### src/rtl/serializer_tx_if.sv
// Parallel-word handshake and serial-stream bundle for serializer_tx.
// data_in moves on a rising edge only when data_valid && data_ready are both high on that edge.
interface serializer_tx_if #(
  parameter int WIDTH = 8
);
  logic [WIDTH-1:0] data_in;
  logic             data_valid;
  logic             data_ready;
  logic             ser_out;
  logic             ser_valid;
  logic             word_done;
  logic             state_dbg;

  modport master (
    output data_in, data_valid,
    input  data_ready, ser_out, ser_valid, word_done, state_dbg
  );

  modport slave (
    input  data_in, data_valid,
    output data_ready, ser_out, ser_valid, word_done, state_dbg
  );
endinterface

### src/rtl/serializer_tx.sv
// Parallel-to-serial transmitter with a one-word holding register so that
// back-to-back words stream without an idle bit between them.
module serializer_tx #(
  parameter int WIDTH     = 8,
  parameter int MSB_FIRST = 1
) (
  input  logic            clk,
  input  logic            rst_n,
  serializer_tx_if.slave  bus
);
  localparam int              CW      = $clog2(WIDTH);
  localparam int              OUT_IDX = (MSB_FIRST != 0) ? WIDTH - 1 : 0;
  localparam logic [CW-1:0]   LAST    = CW'(WIDTH - 1);

  typedef enum logic {IDLE = 1'b0, SHIFT = 1'b1} state_e;

  state_e           state_q, state_d;
  logic [WIDTH-1:0] sr_q, sr_d;
  logic [WIDTH-1:0] hr_q, hr_d;
  logic             hr_full_q, hr_full_d;
  logic [CW-1:0]    cnt_q, cnt_d;

  logic             data_ready;
  logic             transfer;
  logic             last_bit;
  logic [WIDTH-1:0] sr_shifted;

  // Ready is forced low during reset so nothing can be accepted before release.
  assign data_ready = rst_n && !hr_full_q;
  assign transfer   = bus.data_valid && data_ready;
  assign last_bit   = (cnt_q == LAST);
  assign sr_shifted = (MSB_FIRST != 0) ? {sr_q[WIDTH-2:0], 1'b0}
                                       : {1'b0, sr_q[WIDTH-1:1]};

  always_comb begin
    state_d   = state_q;
    sr_d      = sr_q;
    hr_d      = hr_q;
    hr_full_d = hr_full_q;
    cnt_d     = cnt_q;
    case (state_q)
      IDLE: begin
        if (transfer) begin
          sr_d    = bus.data_in;
          cnt_d   = '0;
          state_d = SHIFT;
        end
      end
      SHIFT: begin
        if (!last_bit) begin
          sr_d  = sr_shifted;
          cnt_d = cnt_q + CW'(1);
          if (transfer) begin
            hr_d      = bus.data_in;
            hr_full_d = 1'b1;
          end
        end else if (hr_full_q) begin
          sr_d      = hr_q;
          hr_full_d = 1'b0;
          cnt_d     = '0;
        end else if (transfer) begin
          sr_d  = bus.data_in;
          cnt_d = '0;
        end else begin
          cnt_d   = '0;
          state_d = IDLE;
        end
      end
      default: state_d = IDLE;
    endcase
  end

  always_ff @(posedge clk or negedge rst_n) begin
    if (!rst_n) begin
      state_q   <= IDLE;
      sr_q      <= '0;
      hr_q      <= '0;
      hr_full_q <= 1'b0;
      cnt_q     <= '0;
    end else begin
      state_q   <= state_d;
      sr_q      <= sr_d;
      hr_q      <= hr_d;
      hr_full_q <= hr_full_d;
      cnt_q     <= cnt_d;
    end
  end

  // Idle line sits high so a downstream detector never sees a spurious zero.
  assign bus.data_ready = data_ready;
  assign bus.ser_valid  = (state_q == SHIFT);
  assign bus.ser_out    = (state_q == SHIFT) ? sr_q[OUT_IDX] : 1'b1;
  assign bus.word_done  = (state_q == SHIFT) && last_bit;
  assign bus.state_dbg  = state_q;
endmodule

### src/flat_wrapper.sv
// flat-port wrapper written by rule: the top's interface ports become plain ports
module serializer_tx_flat 
#(
  parameter int WIDTH     = 8,
  parameter int MSB_FIRST = 1
)
  (clk, rst_n, bus_data_in, bus_data_valid, bus_data_ready, bus_ser_out, bus_ser_valid, bus_word_done, bus_state_dbg);
  serializer_tx_if #(.WIDTH(WIDTH)) bus_i ();
  input  logic clk;
  input  logic rst_n;
  input wire logic [$bits(bus_i.data_in)-1:0] bus_data_in;
  input wire logic [$bits(bus_i.data_valid)-1:0] bus_data_valid;
  output wire logic [$bits(bus_i.data_ready)-1:0] bus_data_ready;
  output wire logic [$bits(bus_i.ser_out)-1:0] bus_ser_out;
  output wire logic [$bits(bus_i.ser_valid)-1:0] bus_ser_valid;
  output wire logic [$bits(bus_i.word_done)-1:0] bus_word_done;
  output wire logic [$bits(bus_i.state_dbg)-1:0] bus_state_dbg;
  assign bus_i.data_in = bus_data_in;
  assign bus_i.data_valid = bus_data_valid;
  assign bus_data_ready = bus_i.data_ready;
  assign bus_ser_out = bus_i.ser_out;
  assign bus_ser_valid = bus_i.ser_valid;
  assign bus_word_done = bus_i.word_done;
  assign bus_state_dbg = bus_i.state_dbg;
  serializer_tx #(.WIDTH(WIDTH), .MSB_FIRST(MSB_FIRST)) u_core (.clk(clk), .rst_n(rst_n), .bus(bus_i));
endmodule
### config.mk
export PLATFORM = asap7
export DESIGN_NAME = serializer_tx_flat
export DESIGN_NICKNAME = d
export VERILOG_FILES = /design/src/rtl/serializer_tx_if.sv /design/src/rtl/serializer_tx.sv /design/src/flat_wrapper.sv
export SDC_FILE = /design/constraint.sdc
export NUM_CORES = 1
export LEC_CHECK = 0
export BUFFER_PORTS_ARGS = -buffer_cell BUFx2_ASAP7_75t_R
export CAP_MARGIN = 0
export CORE_MARGIN = 1
export CORE_UTILIZATION = 45
export CORNER = TC
export CTS_CLUSTER_SIZE = 25
export DETAILED_ROUTE_END_ITERATION = 8
export PLACE_DENSITY = 0.66
export SLEW_MARGIN = 20
export SYNTH_ARGS = -nofsm -noshare
export SYNTH_HDL_FRONTEND = slang
export SYNTH_SLANG_ARGS = --single-unit
### constraint.sdc
# times in ps, capacitances in fF
create_clock -name clk -period 490 [get_ports clk]
set_input_delay 24.5 -clock clk [delete_from_list [all_inputs] [get_ports clk]]
set_output_delay 24.5 -clock clk [all_outputs]
set_load 0.5 [all_outputs]
[After elaboration in Yosys (flattened, before gate mapping)]
Cells that the tools add are included.
Operators by class
  equality and inequality tests: 2
  add/subtract/negate cells: 1
  bitwise gates (word level): 2
  reduce and logical (&&, ||, !) cells: 7
  multiplexer cells: 14
Operators by type and width (count)
  8-bit 2-to-1 mux: 3
  8-bit one-hot mux with 2 select lines: 1
  1-bit 2-to-1 mux: 6
  3-bit 2-to-1 mux: 2
  3-bit one-hot mux with 2 select lines: 1
  3-bit by 1-bit adder with 3-bit output, second input constant: 1
  3-bit == test, second input constant: 1
  1-bit logical AND: 3
  3-bit AND reduction: 1
  2-bit by 1-bit inequality test with 1-bit output, second input constant: 1
  1-bit inverter: 2
  1-bit one-hot mux with 2 select lines: 1
  2-bit AND reduction: 1
  2-bit nonzero test: 1
  1-bit logical NOT: 1
Storage, ports and cells
  input bits: 11
  bits in registers: 21
  output and inout port bits: 5

[Depth between registers and ports, before layout]
Gate-level depths: netlist (run 1).
  word-level depth: 7
  depth in mapped cells: 5

[Least setup slack after synthesis (run 1)]
Ideal clock, no wire load.
  path kind: register -> register
  start: reg u_core.cnt_q[2]
  end: reg u_core.sr_q[1]
  path slack: 285.4 ps
  arrival: 196.1 ps
  cell stages (with the launch flop): 5
  setup time: 8.5 ps
  buffers on the path: 1
  required time: 481.5 ps
  clock period less this slack: 204.6 ps
  path through: DFFASRHQNx1 > NOR3x2 > BUFx6f > AND3x4 > AO222x2
Between the ends
  word-level cells in the longest chain between the ends: 3
Ends and longest elaborated chain
  from (decl): line serializer_tx.sv:21  | logic [CW-1:0] cnt_q, cnt_d;
  from (signal assigned): line serializer_tx.sv:85  | cnt_q <= cnt_d;
  3-bit == test: line serializer_tx.sv:31  | assign last_bit = (cnt_q == LAST);
  8-bit 2-to-1 mux: line serializer_tx.sv:50  | if (!last_bit) begin
  8-bit one-hot mux with 2 select lines: line serializer_tx.sv:41  | case (state_q)
  via u_core.sr_d[1]: line serializer_tx.sv:18  | logic [WIDTH-1:0] sr_q, sr_d;
  to (signal assigned): line serializer_tx.sv:82  | sr_q <= sr_d;
  to (decl): line serializer_tx.sv:18
The timed path passes the listed nets, and every way through them passes these cells.
A chain may end at the register's enable or synchronous reset.

[Worst setup path in the final report (run 1)]
  start: reg u_core.hr_full_q
  end: reg u_core.cnt_q[1]
Between the ends
  word-level cells in the longest chain between the ends: 4
Ends and longest elaborated chain
  from (decl): line serializer_tx.sv:20  | logic hr_full_q, hr_full_d;
  from (signal assigned): line serializer_tx.sv:84  | hr_full_q <= hr_full_d;
  1-bit logical NOT: line serializer_tx.sv:29  | assign data_ready = rst_n && !hr_full_q;
  1-bit logical AND: line serializer_tx.sv:29
  1-bit logical AND: line serializer_tx.sv:30  | assign transfer = bus.data_valid && data_ready;
  2-bit by 1-bit inequality test with 1-bit output (no line)
No other way between the ends.

==> summary.md, run 1 <==
| Metric | Value |
|---|---|
| Unrepaired setup endpoints after global routing | no |
| H-tree depth | 1 |
| Cell Pwr Density | 12300 nW/µm² |
| Syn_area_per_cell | 0.148 µm² |
| Starting Density | 0.467 |
| Distinct cell type count after synthesis | 25 |
| Lkg Pwr | 12.1 nW |
| Yosys Warn Count | 1 |
| Worst-path clk slew | 36 ps |
| Total wire length | 303 µm |
| Yosys reg bits | 21 |
| Simple-gate share of the synthesized area | 0.197 |
| Crit path max-delay cell type | DFFASRHQNx1 |
| R2r setup slk | 209 ps |
| Worst-Skew Late Latency | 47 ps |
| Worst Max-Slew Pin Slew | 148 ps |
| Critical path capture point type | register |
| M3 GRT Util | 0.117 |
| DRC violations left | 0 |
| Antenna Cells | 0 |
| Final Hold Fails | 0 |
| CTS root buffer | BUFx2 |
| Max Fanout on Critical Path | 20 |
| CP peak stage delay | 105 ps |
| Grt M2 use | 0.132 |
| IO Port Bufs | 15 |
| Via count | 1177 |
| Cts repair resizes | 0 |
| Status | finished, final reports clean |
| Synthesized area | 16.9 µm² |
| RR Endpoint | u_core.cnt_q[1] |
| Routed Antenna Nets | 0 |
| Final setup viols | 0 |
| TritonCTS clock tree | built |
| Max VDD drop | 2.51 mV |
| GPL Wtd Cong | 0.459 |
| Vias/cell | 6.29 |
| Worst path bufs/invs | 0 |
| Core footprint | 36.2 µm² |
| Post-synthesis xor/xnor area fraction | 0 |
| Slew margin rel. | 0.536 |
| Max Root-Sink Buffers | 2 |
| Total Routing Usage GR | 0.0593 |
| CP Data Required Time | 522 ps |
| Period utilization | 0.574 |
| Die height | 8.13 µm |
| CP cell instances | NAND3x1, AND2x2, OA21x2 |
| Site Rows | 22 |
| HPWL Detailed | 214 µm |
| Max Cap Viol | 0 |
| Fin nets | 155 |
| CP top delay family | simple AND/OR/NAND/NOR gates |
| GR Util M4 | 0.0169 |
| R2r worst-path depth | 3 |
| Adder-Cell Fraction of Synth Area | 0 |
| Compound-Gate Fraction of Synth Area | 0.218 |
| CTS sink count | 21 |
| CTS buffer count | 3 |
| Initial detailed-routing violation count | 28 |
| IO Pins | 16 |
| Grt peak-use layer | M2 |
| Area Overhead vs Synth | 15.9% |
| Clock skew | 4.02 ps |
| Crit path kind | register to register |
| Die X | 8.13 µm |
| Largest net degree at the start of global routing | 32 |
| Tmin final | 281 ps |
| Grt ovf | 0 |
| Main combinational cell family by area after synthesis | compound AO/OA/AOI/OAI gates |
| First-pass GRT wire length | 500 µm |
| Sequential share of the synthesized area | 0.470 |
| Dpl ws | 218 ps |
| Max Slew Vio Count | 0 |
| Critical Path Start Type | register |
| 1st-pass router iterations | 2 |
| Final setup margin | 209 ps |
| Post-Synthesis Cells | 114 |
| Worst r2r src | u_core.hr_full_q |
| Vias in the first global route | 1094 |
| Worst Hold Class | input port to async pin |
| Share of layout cells above drive strength 1 | 0.322 |
| DIE AREA | 66.1 µm² |
| Max frequency | 3.56 GHz |
| Post-DR wirelength/cell | 1.62 µm |
| Setup_tns | 0 ps |
| Arr. time, crit path | 313 ps |
[worst reg2reg max path, delay by kind of cell (launching register included)]
family | cells | stage delay [ps]
AOI/OAI and AO/OA | 1 | 22
and+or+nand+nor | 2 | 139
DFF | 1 | 105
[cells in the final DEF (no fill, tap or decap), drive strengths merged]
| cell | instances |
|---|---|
| NOR2 | 2 |
| DFFASRHQN | 21 |
| AO32 | 1 |
| OAI21 | 2 |
| AO222 | 7 |
| NAND2 | 2 |
| OR3 | 1 |
| AND3 | 1 |
| BUF | 20 |
| INV | 19 |
| AO21 | 11 |
| AO22 | 1 |
| AND4 | 9 |
| NOR3 | 1 |
| OR4 | 8 |
| AND2 | 5 |
| OA21 | 10 |
| TIEHI | 21 |
| NAND3 | 1 |
[flip-flops by register name (all words and copies together), names as in the netlist]
register              cells
u_core.sr_q               8
u_core.hr_q               8
u_core.cnt_q              3
u_core.hr_full_q          1
u_core.bus.ser_valid      1
[what timing repair did]
item	4_1_cts	5_1_grt
setup endpoints to repair	0	0
setup buffers	0	0
hold buffers	1	0
hold endpoints to repair	21	0
[Yosys cell counts]
cell type | number | area (µm²)
BUFx2 | 4 | 0.292
OA21x2 | 10 | 1.02
AO222x2 | 7 | 1.22
AND2x2 | 4 | 0.350
NAND3x1 | 1 | 0.160
BUFx6f | 2 | 0.292
OAI21x1 | 2 | 0.233
AND4x2 | 1 | 0.117
NOR3x2 | 1 | 0.292
AO32x1 | 1 | 0.117
AO21x1 | 11 | 0.962
NAND2x1 | 2 | 0.175
OR4x1 | 8 | 0.816
AO22x1 | 1 | 0.131
DFFASRHQNx1 | 21 | 7.96
AND3x4 | 1 | 0.204
TIEHIx1 | 1 | 0.0437
BUFx4f | 1 | 0.117
BUFx3 | 4 | 0.350
OR3x1 | 1 | 0.0875
AND4x1 | 8 | 0.816
AND2x4 | 1 | 0.146
NOR2x1 | 2 | 0.175
INVx2 | 1 | 0.0583
INVx1 | 18 | 0.787
[layer usage]
metal / routed length (µm) / vias up
M6: 0 / 0
M2: 118 / 663
M4: 20 / 13
M5: 12 / 0
M3: 151 / 61
M7: 0 / -
M1: - / 440
[stage by stage]
step	power [mW]	utilization	area, µm²	instances	hold slack [ps]
CTS	0.244	0.541	19.6	187	7.36
floorplan	0.208	-	17.8	134	3.34
global route	0.252	0.541	19.6	187	8.31
finish	0.242	0.541	19.6	187	4.73
detailed placement	0.214	0.528	19.1	182	49.0
global placement	0.212	0.528	19.1	182	49.4
[kinds of logic (layout without fill, tap and decap cells)]
| family | Yosys count | count (layout) |
|---|---|---|
| flip-flops | 21 | 21 |
| AO/OA/AOI/OAI | 32 | 32 |
| AND/OR/NAND/NOR | 30 | 30 |
| buffers and inverters | 30 | 39 |
| other | 1 | 21 |
[final cells by class]
cell class / count / area, µm²
fill: 198 / 16.6
sequential: 21 / 7.96
multi-input combinational: 62 / 7.03
tap: 44 / 1.28
timing repair buffer: 16 / 1.17
tie: 21 / 0.919
inverter: 19 / 0.846
clock buffer: 4 / 0.423
[report_power, final]
group          internal, mW  switching, mW  total (mW)
Combinational        0.0568         0.0481       0.105
Sequential           0.0829         0.0242       0.107
Clock                0.0149         0.0153      0.0302
[worst max-delay path by stage]
stage | slack (ps) | startpoint | endpoint | cells past startpoint
after floorplan | 285 | u_core.cnt_q[2] | u_core.sr_q[1] | 4
after global placement | 222 | rst_n | u_core.cnt_q[1] | 4
after detailed placement | 218 | u_core.hr_full_q | u_core.cnt_q[1] | 3
after CTS | 209 | u_core.hr_full_q | u_core.cnt_q[1] | 3
after global routing | 200 | u_core.hr_full_q | u_core.cnt_q[1] | 3
final | 209 | u_core.hr_full_q | u_core.cnt_q[1] | 3
(Power assumes the default switching activity.)
==> run 2: changes to the inputs <==
--- a/config.mk
+++ b/config.mk
@@ -5,6 +5,7 @@
 export SDC_FILE = /design/constraint.sdc
 export NUM_CORES = 1
 export LEC_CHECK = 0
+export ABC_AREA = 1
 export BUFFER_PORTS_ARGS = -buffer_cell BUFx2_ASAP7_75t_R
 export CAP_MARGIN = 0
 export CORE_MARGIN = 1
@@ -12,7 +13,7 @@
 export CORNER = TC
 export CTS_CLUSTER_SIZE = 25
 export DETAILED_ROUTE_END_ITERATION = 8
-export PLACE_DENSITY = 0.66
+export PLACE_DENSITY = 0.68
 export SLEW_MARGIN = 20
 export SYNTH_ARGS = -nofsm -noshare
 export SYNTH_HDL_FRONTEND = slang
==> constraint.sdc (replaced) <==
# times in ps, capacitances in fF
create_clock -name clk -period 250 [get_ports clk]
set_input_delay 12.5 -clock clk [delete_from_list [all_inputs] [get_ports clk]]
set_output_delay 12.5 -clock clk [all_outputs]
set_load 0.5 [all_outputs]
==> summary.md, run 2 <==
| Metric | Value |
|---|---|
| Status | finished, final reports clean |
| Total Routing Usage GR | 0.0626 (+0.00327) |
| DRC violations left | 0 (unchanged) |
| Site Rows | 24 (+9.1%) |
| Worst Hold Class | input port to register |
| Compound-Gate Fraction of Synth Area | 0.225 (+0.00660) |
| Post-synthesis xor/xnor area fraction | 0 (unchanged) |
| Via count | 1410 (+20%) |
| Simple-gate share of the synthesized area | 0.299 (+0.102) |
| Sequential fraction of design power | 0.358 (-0.084) |
| Worst Setup SP | u_core.hr_full_q |
| Post-Synthesis Cells | 141 (+24%) |
| Async S/R FF share, synth | 1.00 (unchanged) |
| Total wire length | 360 µm (+19%) |
| Sequential share of the synthesized area | 0.389 (-0.0811) |
| Yosys Warn Count | 1 (unchanged) |
| Overall power of the completed layout | 540 µW (+120%) |
| Layout Utilization | 0.602 (+0.0607) |
| Worst-path clk slew | 41 ps (+4 ps) |
| Worst r2r src | u_core.hr_full_q |
| CP Data Required Time | 238 ps (-284 ps) |
| Synth top area share | 0.389 (-0.0811) |
| Commonest non-fill, non-tap cell in the layout | BUFx2 |
| Worst Max-Slew Pin Slew | 86.9 ps (-61.5 ps) |
| R2r worst-path depth | 5 (+2) |
| Max Fanout on Critical Path | 8 (-60%) |
| Core footprint | 43.4 µm² (+20%) |
| Fillers | 251 (+27%) |
| Post-DR wirelength/cell | 1.42 µm (-13%) |
| Top Registers | u_core.hr_q (8), u_core.sr_q (8), u_core.cnt_q (3) |
| Arr. time, crit path | 226 ps (-87 ps) |
| CTS buffer count | 3 (unchanged) |
| Syn_area_per_cell | 0.145 µm² (-2.3%) |
| Crit path kind | register to output port |
| R2r setup slk | 22 ps (-187 ps) |
| Vias in the first global route | 1372 (+25%) |
| DIE AREA | 76.4 µm² (+16%) |
| Setup_tns | 0 ps (unchanged) |
| Slew margin rel. | 0.728 (+0.192) |
| Die height | 8.74 µm (+7.5%) |
| Share of layout cells above drive strength 1 | 0.291 (-0.0304) |
| Worst-Skew Late Latency | 49 ps (+2 ps) |
| Logic pwr share | 0.529 (+0.096) |
| HPWL Detailed | 283 µm (+32%) |
| CP peak stage delay | 82 ps (-23 ps) |
| Initial detailed-routing violation count | 23 (-18%) |
| Final setup viols | 0 (unchanged) |
| Starting Density | 0.471 (+0.00444) |
| DR WL M4 | 15 µm (-25%) |
| Die X | 8.74 µm (+7.5%) |
| DR WL M3 | 184 µm (+22%) |
| Vias/cell | 5.55 (-12%) |
| Max Cap Viol | 0 (unchanged) |
| Top_reg_cell synth | DFFASRHQNx1 |
| Tmin final | 238 ps |
| Yosys reg bits | 21 (unchanged) |
| Grt ovf | 0 (unchanged) |
| Adder-Cell Fraction of Synth Area | 0 (unchanged) |
| IO Port Bufs | 15 (unchanged) |
| TritonCTS clock tree | built |
| GPL Wtd Cong | 0.483 (+5.4%) |
| Period utilization | 0.954 |
| Cell Pwr Density | 20700 nW/µm² (+67%) |
| Max Slew Vio Count | 0 (unchanged) |
| Main combinational cell family by area after synthesis | simple AND/OR/NAND/NOR gates |
| Count leader, synth | OAI21x1 |
| Largest net degree at the start of global routing | 14 (-56%) |
| H-tree depth | 1 (unchanged) |
| Clock skew | 5.73 ps (+1.72 ps) |
| Distinct cell type count after synthesis | 23 (-8.0%) |
| P_int | 288 µW (+86%) |
| Synthesized area | 20.5 µm² (+21%) |
| Post-synth top area cell | DFFASRHQNx1 |
| Net Sw Frac | 0.466 (+0.105) |
| IO Pins | 16 (unchanged) |
| Max VDD drop | 4.55 mV (+82%) |
| Ranking of synthesized cells by area | DFFASRHQNx1 (39%), OAI21x1 (14%), NAND2x1 (8.6%) |
| WL M2 | 149 µm (+26%) |
| Crit path max-delay cell type | DFFASRHQNx1 |
| Most frequent cells in the layout | BUFx2 (37), OAI21x1 (25), DFFASRHQNx1 (21), TIEHIx1 (21) |
| Final Hold Fails | 0 (unchanged) |
| Min Hold Slack | 1.50 ps (-3.23 ps) |
| Antenna Cells | 0 (unchanged) |
| Critical path capture point type | output port |
| Max frequency | 4.19 GHz |
| CTS sink count | 21 (unchanged) |
| RR Endpoint | u_core.cnt_q[0] |
| Lkg Pwr | 17.0 nW (+40%) |
| CTS root buffer | BUFx2 |
| Area Overhead vs Synth | 27.7% |
| Top sig layer | M5 |
| Top cells by count, synth | OAI21x1 (25), DFFASRHQNx1 (21), INVx1 (21), NAND2x1 (20), NOR2x1 (11) |
| Routed Antenna Nets | 0 (unchanged) |
| Unrepaired setup endpoints after global routing | no |
| Clock network power share | 0.113 (-0.011) |
| 1st-pass router iterations | 2 (unchanged) |
| Max Root-Sink Buffers | 2 (unchanged) |
| First-pass GRT wire length | 607 µm (+21%) |
| Fin nets | 218 (+41%) |
| CP cell instances | NAND2x1, INVx1, BUFx2 |
| Switching power | 252 µW (+190%) |
| Critical Path End | bus_data_ready |
| Critical Path Start Type | register |
## run 2: cell types whose count changed in the layout (fill, tap and decap cells not counted), moves of 3 or more
cell	before	now
AND2x2	4	1
AND4x1	8	0
AO21x1	11	1
AO222x2	7	0
AOI211x1	0	7
BUFx2	19	37
BUFx3	0	11
NAND2x1	2	20
NAND3x1	1	9
NOR2x1	2	11
NOR3x1	0	7
OA21x2	10	1
OAI21x1	2	25
OR4x1	8	0
## run 2: power by group through the flow
stage	clock (mW)	combinational, mW	sequential (mW)
5_1_grt	0.0658	0.299	0.195
4_1_cts	0.0630	0.287	0.193
3_3_place_gp	0	0.264	0.200
3_5_place_dp	0	0.266	0.201
6_report	0.0611	0.285	0.193
2_1_floorplan	0	0.232	0.195
## run 2: what timing repair did
item / CTS / global route
setup endpoints to repair: 1 / 1
setup buffers: 4 / 0
pin swaps: 1 / 0
endpoints found under the hold margin: 37 / 0
hold buffers: 19 / 0
resized for setup: 0 / 1
## run 2: worst min-delay path by stage
stage | from | end | slack (ps) | depth (start not counted)
6_report | bus_data_in[4] | u_core.hr_q[4] | 2 | 4
4_1_cts | bus_data_in[4] | u_core.hr_q[4] | 0.2 | 4
2_1_floorplan | rst_n | u_core.bus.ser_valid | -9 | 0
3_5_place_dp | rst_n | u_core.cnt_q[1] | 17 | 1
3_3_place_gp | rst_n | u_core.cnt_q[1] | 17 | 1
5_1_grt | bus_data_in[4] | u_core.hr_q[4] | 2 | 4
## run 2: final cells by class
| cell class | count | area (µm²) | area share |
|---|---|---|---|
| clock buffer | 4 | 0.423 | 0.0162 |
| tap | 48 | 1.40 | 0.0536 |
| multi-input combinational | 90 | 10.7 | 0.410 |
| sequential | 21 | 7.96 | 0.305 |
| inverter | 24 | 1.12 | 0.0430 |
| timing repair buffer | 46 | 3.59 | 0.137 |
| tie | 21 | 0.919 | 0.0352 |
## run 2: stage by stage
stage          setup WS (ps)  cells  instance area [µm²]
2_1_floorplan           12.2    161                 21.3
3_3_place_gp            22.0    227                 24.0
3_5_place_dp            21.6    227                 24.0
4_1_cts                 3.13    254                 26.1
5_1_grt                 1.38    254                 26.1
6_report                11.5    254                 26.1
## run 2: routing by layer
metal	track usage	up-vias
M5	0.0213	0
M3	0.127	35
M4	0.0129	10
M6	0	0
M1	-	563
M2	0.143	802
M7	0	-
## run 2: worst max-delay path, delay by kind of cell (launching register included)
family | cells | cell delay [ps]
flops | 1 | 82
simple gates | 1 | 57
buf+inv | 2 | 39
## run 2: logic make-up after synthesis
family,count (synthesis)
other,1
flip-flops,21
buffers and inverters,29
AND/OR/NAND/NOR,54
AO/OA/AOI/OAI,36
==> run 3: changes to the inputs <==
--- a/config.mk
+++ b/config.mk
@@ -9,11 +9,11 @@
 export BUFFER_PORTS_ARGS = -buffer_cell BUFx2_ASAP7_75t_R
 export CAP_MARGIN = 0
 export CORE_MARGIN = 1
-export CORE_UTILIZATION = 45
+export CORE_UTILIZATION = 53
 export CORNER = TC
 export CTS_CLUSTER_SIZE = 25
 export DETAILED_ROUTE_END_ITERATION = 8
-export PLACE_DENSITY = 0.68
+export PLACE_DENSITY = 0.77
 export SLEW_MARGIN = 20
 export SYNTH_ARGS = -nofsm -noshare
 export SYNTH_HDL_FRONTEND = slang
==> summary.md, run 3 (synthesis gave the netlist of run 2 again) <==
| Metric | Value |
|---|---|
| Status | finished, final reports clean |
| Max Root-Sink Buffers | 2 (unchanged) |
| Sequential fraction of design power | 0.371 (+0.013) |
| Logic pwr share | 0.540 (+0.011) |
| Clock skew | 3.91 ps (-1.83 ps) |
| TritonCTS clock tree | built |
| Unrepaired setup endpoints after global routing | no |
| Max VDD drop | 5.00 mV (+9.7%) |
| Lkg Pwr | 16.2 nW (-4.3%) |
| Final Hold Fails | 0 (unchanged) |
| Min Hold Slack | 0.703 ps (-0.798 ps) |
| Initial detailed-routing violation count | 33 (+43%) |
| Crit path kind | register to output port |
| Total wire length | 397 µm (+10%) |
| Max Slew Vio Count | 0 (unchanged) |
| Critical Path Start Type | register |
| Worst Hold Class | input port to register |
| Site Rows | 22 (-8.3%) |
| Period utilization | 0.951 (-0.00307) |
| Max Cap Viol | 0 (unchanged) |
| Area of the multi-input gates | 10.8 µm² (+0.54%) |
| Net Sw Frac | 0.484 (+0.0174) |
| DIE AREA | 67.4 µm² (-12%) |
| Layout Utilization | 0.697 (+0.0952) |
| Clock network power share | 0.089 (-0.024) |
| Antenna Cells | 0 (unchanged) |
| Post-DR wirelength/cell | 1.62 µm (+14%) |
| Share of layout cells above drive strength 1 | 0.274 (-0.0176) |
| Reg area | 7.96 µm² (unchanged) |
| Core footprint | 36.6 µm² (-16%) |
| CTS sink count | 21 (unchanged) |
| Grt ovf | 0 (unchanged) |
| Arr. time, crit path | 225 ps (about the same) |
| Max frequency | 4.21 GHz (+0.32%) |
| Total Routing Usage GR | 0.0767 (+0.0141) |
| IO Port Bufs | 15 (unchanged) |
| Commonest non-fill, non-tap cell in the layout | BUFx2 |
| Starting Density | 0.559 (+0.0880) |
| Top Registers | u_core.hr_q (8), u_core.sr_q (8), u_core.cnt_q (3) |
| Switching power | 256 µW (+1.9%) |
| GPL Wtd Cong | 0.491 (+1.5%) |
| Area Overhead vs Synth | 24.7% |
| Overall power of the completed layout | 530 µW (-1.8%) |
| Worst-path clk slew | 37 ps (-4 ps) |
| Fillers | 201 (-20%) |
| Cell Pwr Density | 20800 nW/µm² (+0.62%) |
| H-tree depth | 1 (unchanged) |
| Setup_tns | 0 ps (unchanged) |
| P_int | 273 µW (-5.0%) |
| Via count | 1498 (+6.2%) |
| CP Data Required Time | 238 ps (about the same) |
| HPWL Detailed | 293 µm (+3.4%) |
| Final setup viols | 0 (unchanged) |
| Worst Max-Slew Pin Slew | 86.3 ps (-0.617 ps) |
| IO Pins | 16 (unchanged) |
| Tmin final | 238 ps (-0.767 ps) |
| Fin cells | 245 (-3.5%) |
| Largest net degree at the start of global routing | 14 (unchanged) |
| Fin nets | 213 (-2.3%) |
| Slew margin rel. | 0.730 (+0.00193) |
| Die X | 8.21 µm (-6.1%) |
| CTS root buffer | BUFx2 |
| Vias/cell | 6.11 (+10%) |
| DRC violations left | 0 (unchanged) |
| First-pass GRT wire length | 637 µm (+4.9%) |
| Die height | 8.21 µm (-6.1%) |
| Vias in the first global route | 1363 (-0.66%) |
| 1st-pass router iterations | 2 (unchanged) |
| CTS buffer count | 3 (unchanged) |
| Critical path capture point type | output port |
| Worst-Skew Late Latency | 48 ps (about the same) |
| Max Fanout on Critical Path | 3 (-5) |
| Placed insts | 224 (-1.3%) |
| Routed Antenna Nets | 0 (unchanged) |
| Most frequent cells in the layout | BUFx2 (33), OAI21x1 (25), INVx1 (21), DFFASRHQNx1 (21), TIEHIx1 (21) |
==> run 3: cell types whose count changed in the layout (fill, tap and decap cells not counted) <==
cell	change
NAND2x1	-1
BUFx6f	-1
INVx2	-1
INVx1	+1
NAND2x2	+1
BUFx3	+1
BUFx2	-4
BUFx10	-1
==> run 3: path summary, 6_finish.rpt <==
| path | endpoint | cells after the start | slack [ps] | startpoint |
|---|---|---|---|---|
| hold reg to reg | u_core.hr_q[0] | 1 | 56 | u_core.hr_q[0] |
| setup reg to reg | u_core.cnt_q[0] | 5 | 27 | u_core.hr_full_q |
| max in group asynchronous | u_core.hr_q[2] | 4 | 213 | rst_n |
| setup / recovery | bus_word_done | 6 | 12 | u_core.cnt_q[1] |
| min in group asynchronous | u_core.cnt_q[2] | 4 | 14 | rst_n |
| hold / removal | u_core.hr_q[5] | 4 | 0.7 | bus_data_in[5] |
==> run 3: what timing repair did <==
action	in CTS	in global routing
setup buffers	2	1
endpoints found under the hold margin	24	3
setup endpoints to repair	1	2
resized for setup	0	1
pin swaps	1	0
hold buffers	11	3
==> run 3: worst max-delay path, stage by stage (launching register included) <==
cell and delay, ps:
DFFASRHQNx1 77, NOR2x2 24, NAND2x2 17, INVx1 12, NAND2x1 11, INVx1 14
BUFx2 21
==> run 3: power groups by stage <==
stage | logic (mW) | clock network [mW] | registers, mW
finish | 0.286 | 0.0473 | 0.197
global route | 0.299 | 0.0500 | 0.199
CTS | 0.280 | 0.0478 | 0.196
detailed placement | 0.268 | 0 | 0.201
global placement | 0.265 | 0 | 0.200
floorplan | 0.232 | 0 | 0.195
==> run 3: through the flow <==
step,worst slack [ps],instance area [µm²]
3_5_place_dp,30.4,23.9
4_1_cts,5.42,25.1
5_1_grt,3.33,25.5
2_1_floorplan,12.2,21.3
6_report,12.3,25.5
3_3_place_gp,34.5,23.9
==> run 3: layout make-up <==
| type | instances | area share |
|---|---|---|
| clock buffers | 4 | 0.0114 |
| inverters | 24 | 0.0435 |
| well taps | 44 | 0.0503 |
| tie cells | 21 | 0.0360 |
| repair buffers | 41 | 0.124 |
| flip-flops and latches | 21 | 0.312 |
| multi-input cells | 90 | 0.423 |
==> run 3: layer usage <==
layer | wire (µm) | vias up | share of wire | track usage
M7 | 0 | - | 0 | 0
M6 | 0 | 0 | 0 | 0
M5 | 12 | 0 | 0.030 | 0.0245
M4 | 39 | 15 | 0.098 | 0.0178
M3 | 198 | 96 | 0.50 | 0.154
M2 | 146 | 834 | 0.37 | 0.179
M1 | - | 553 | - | -
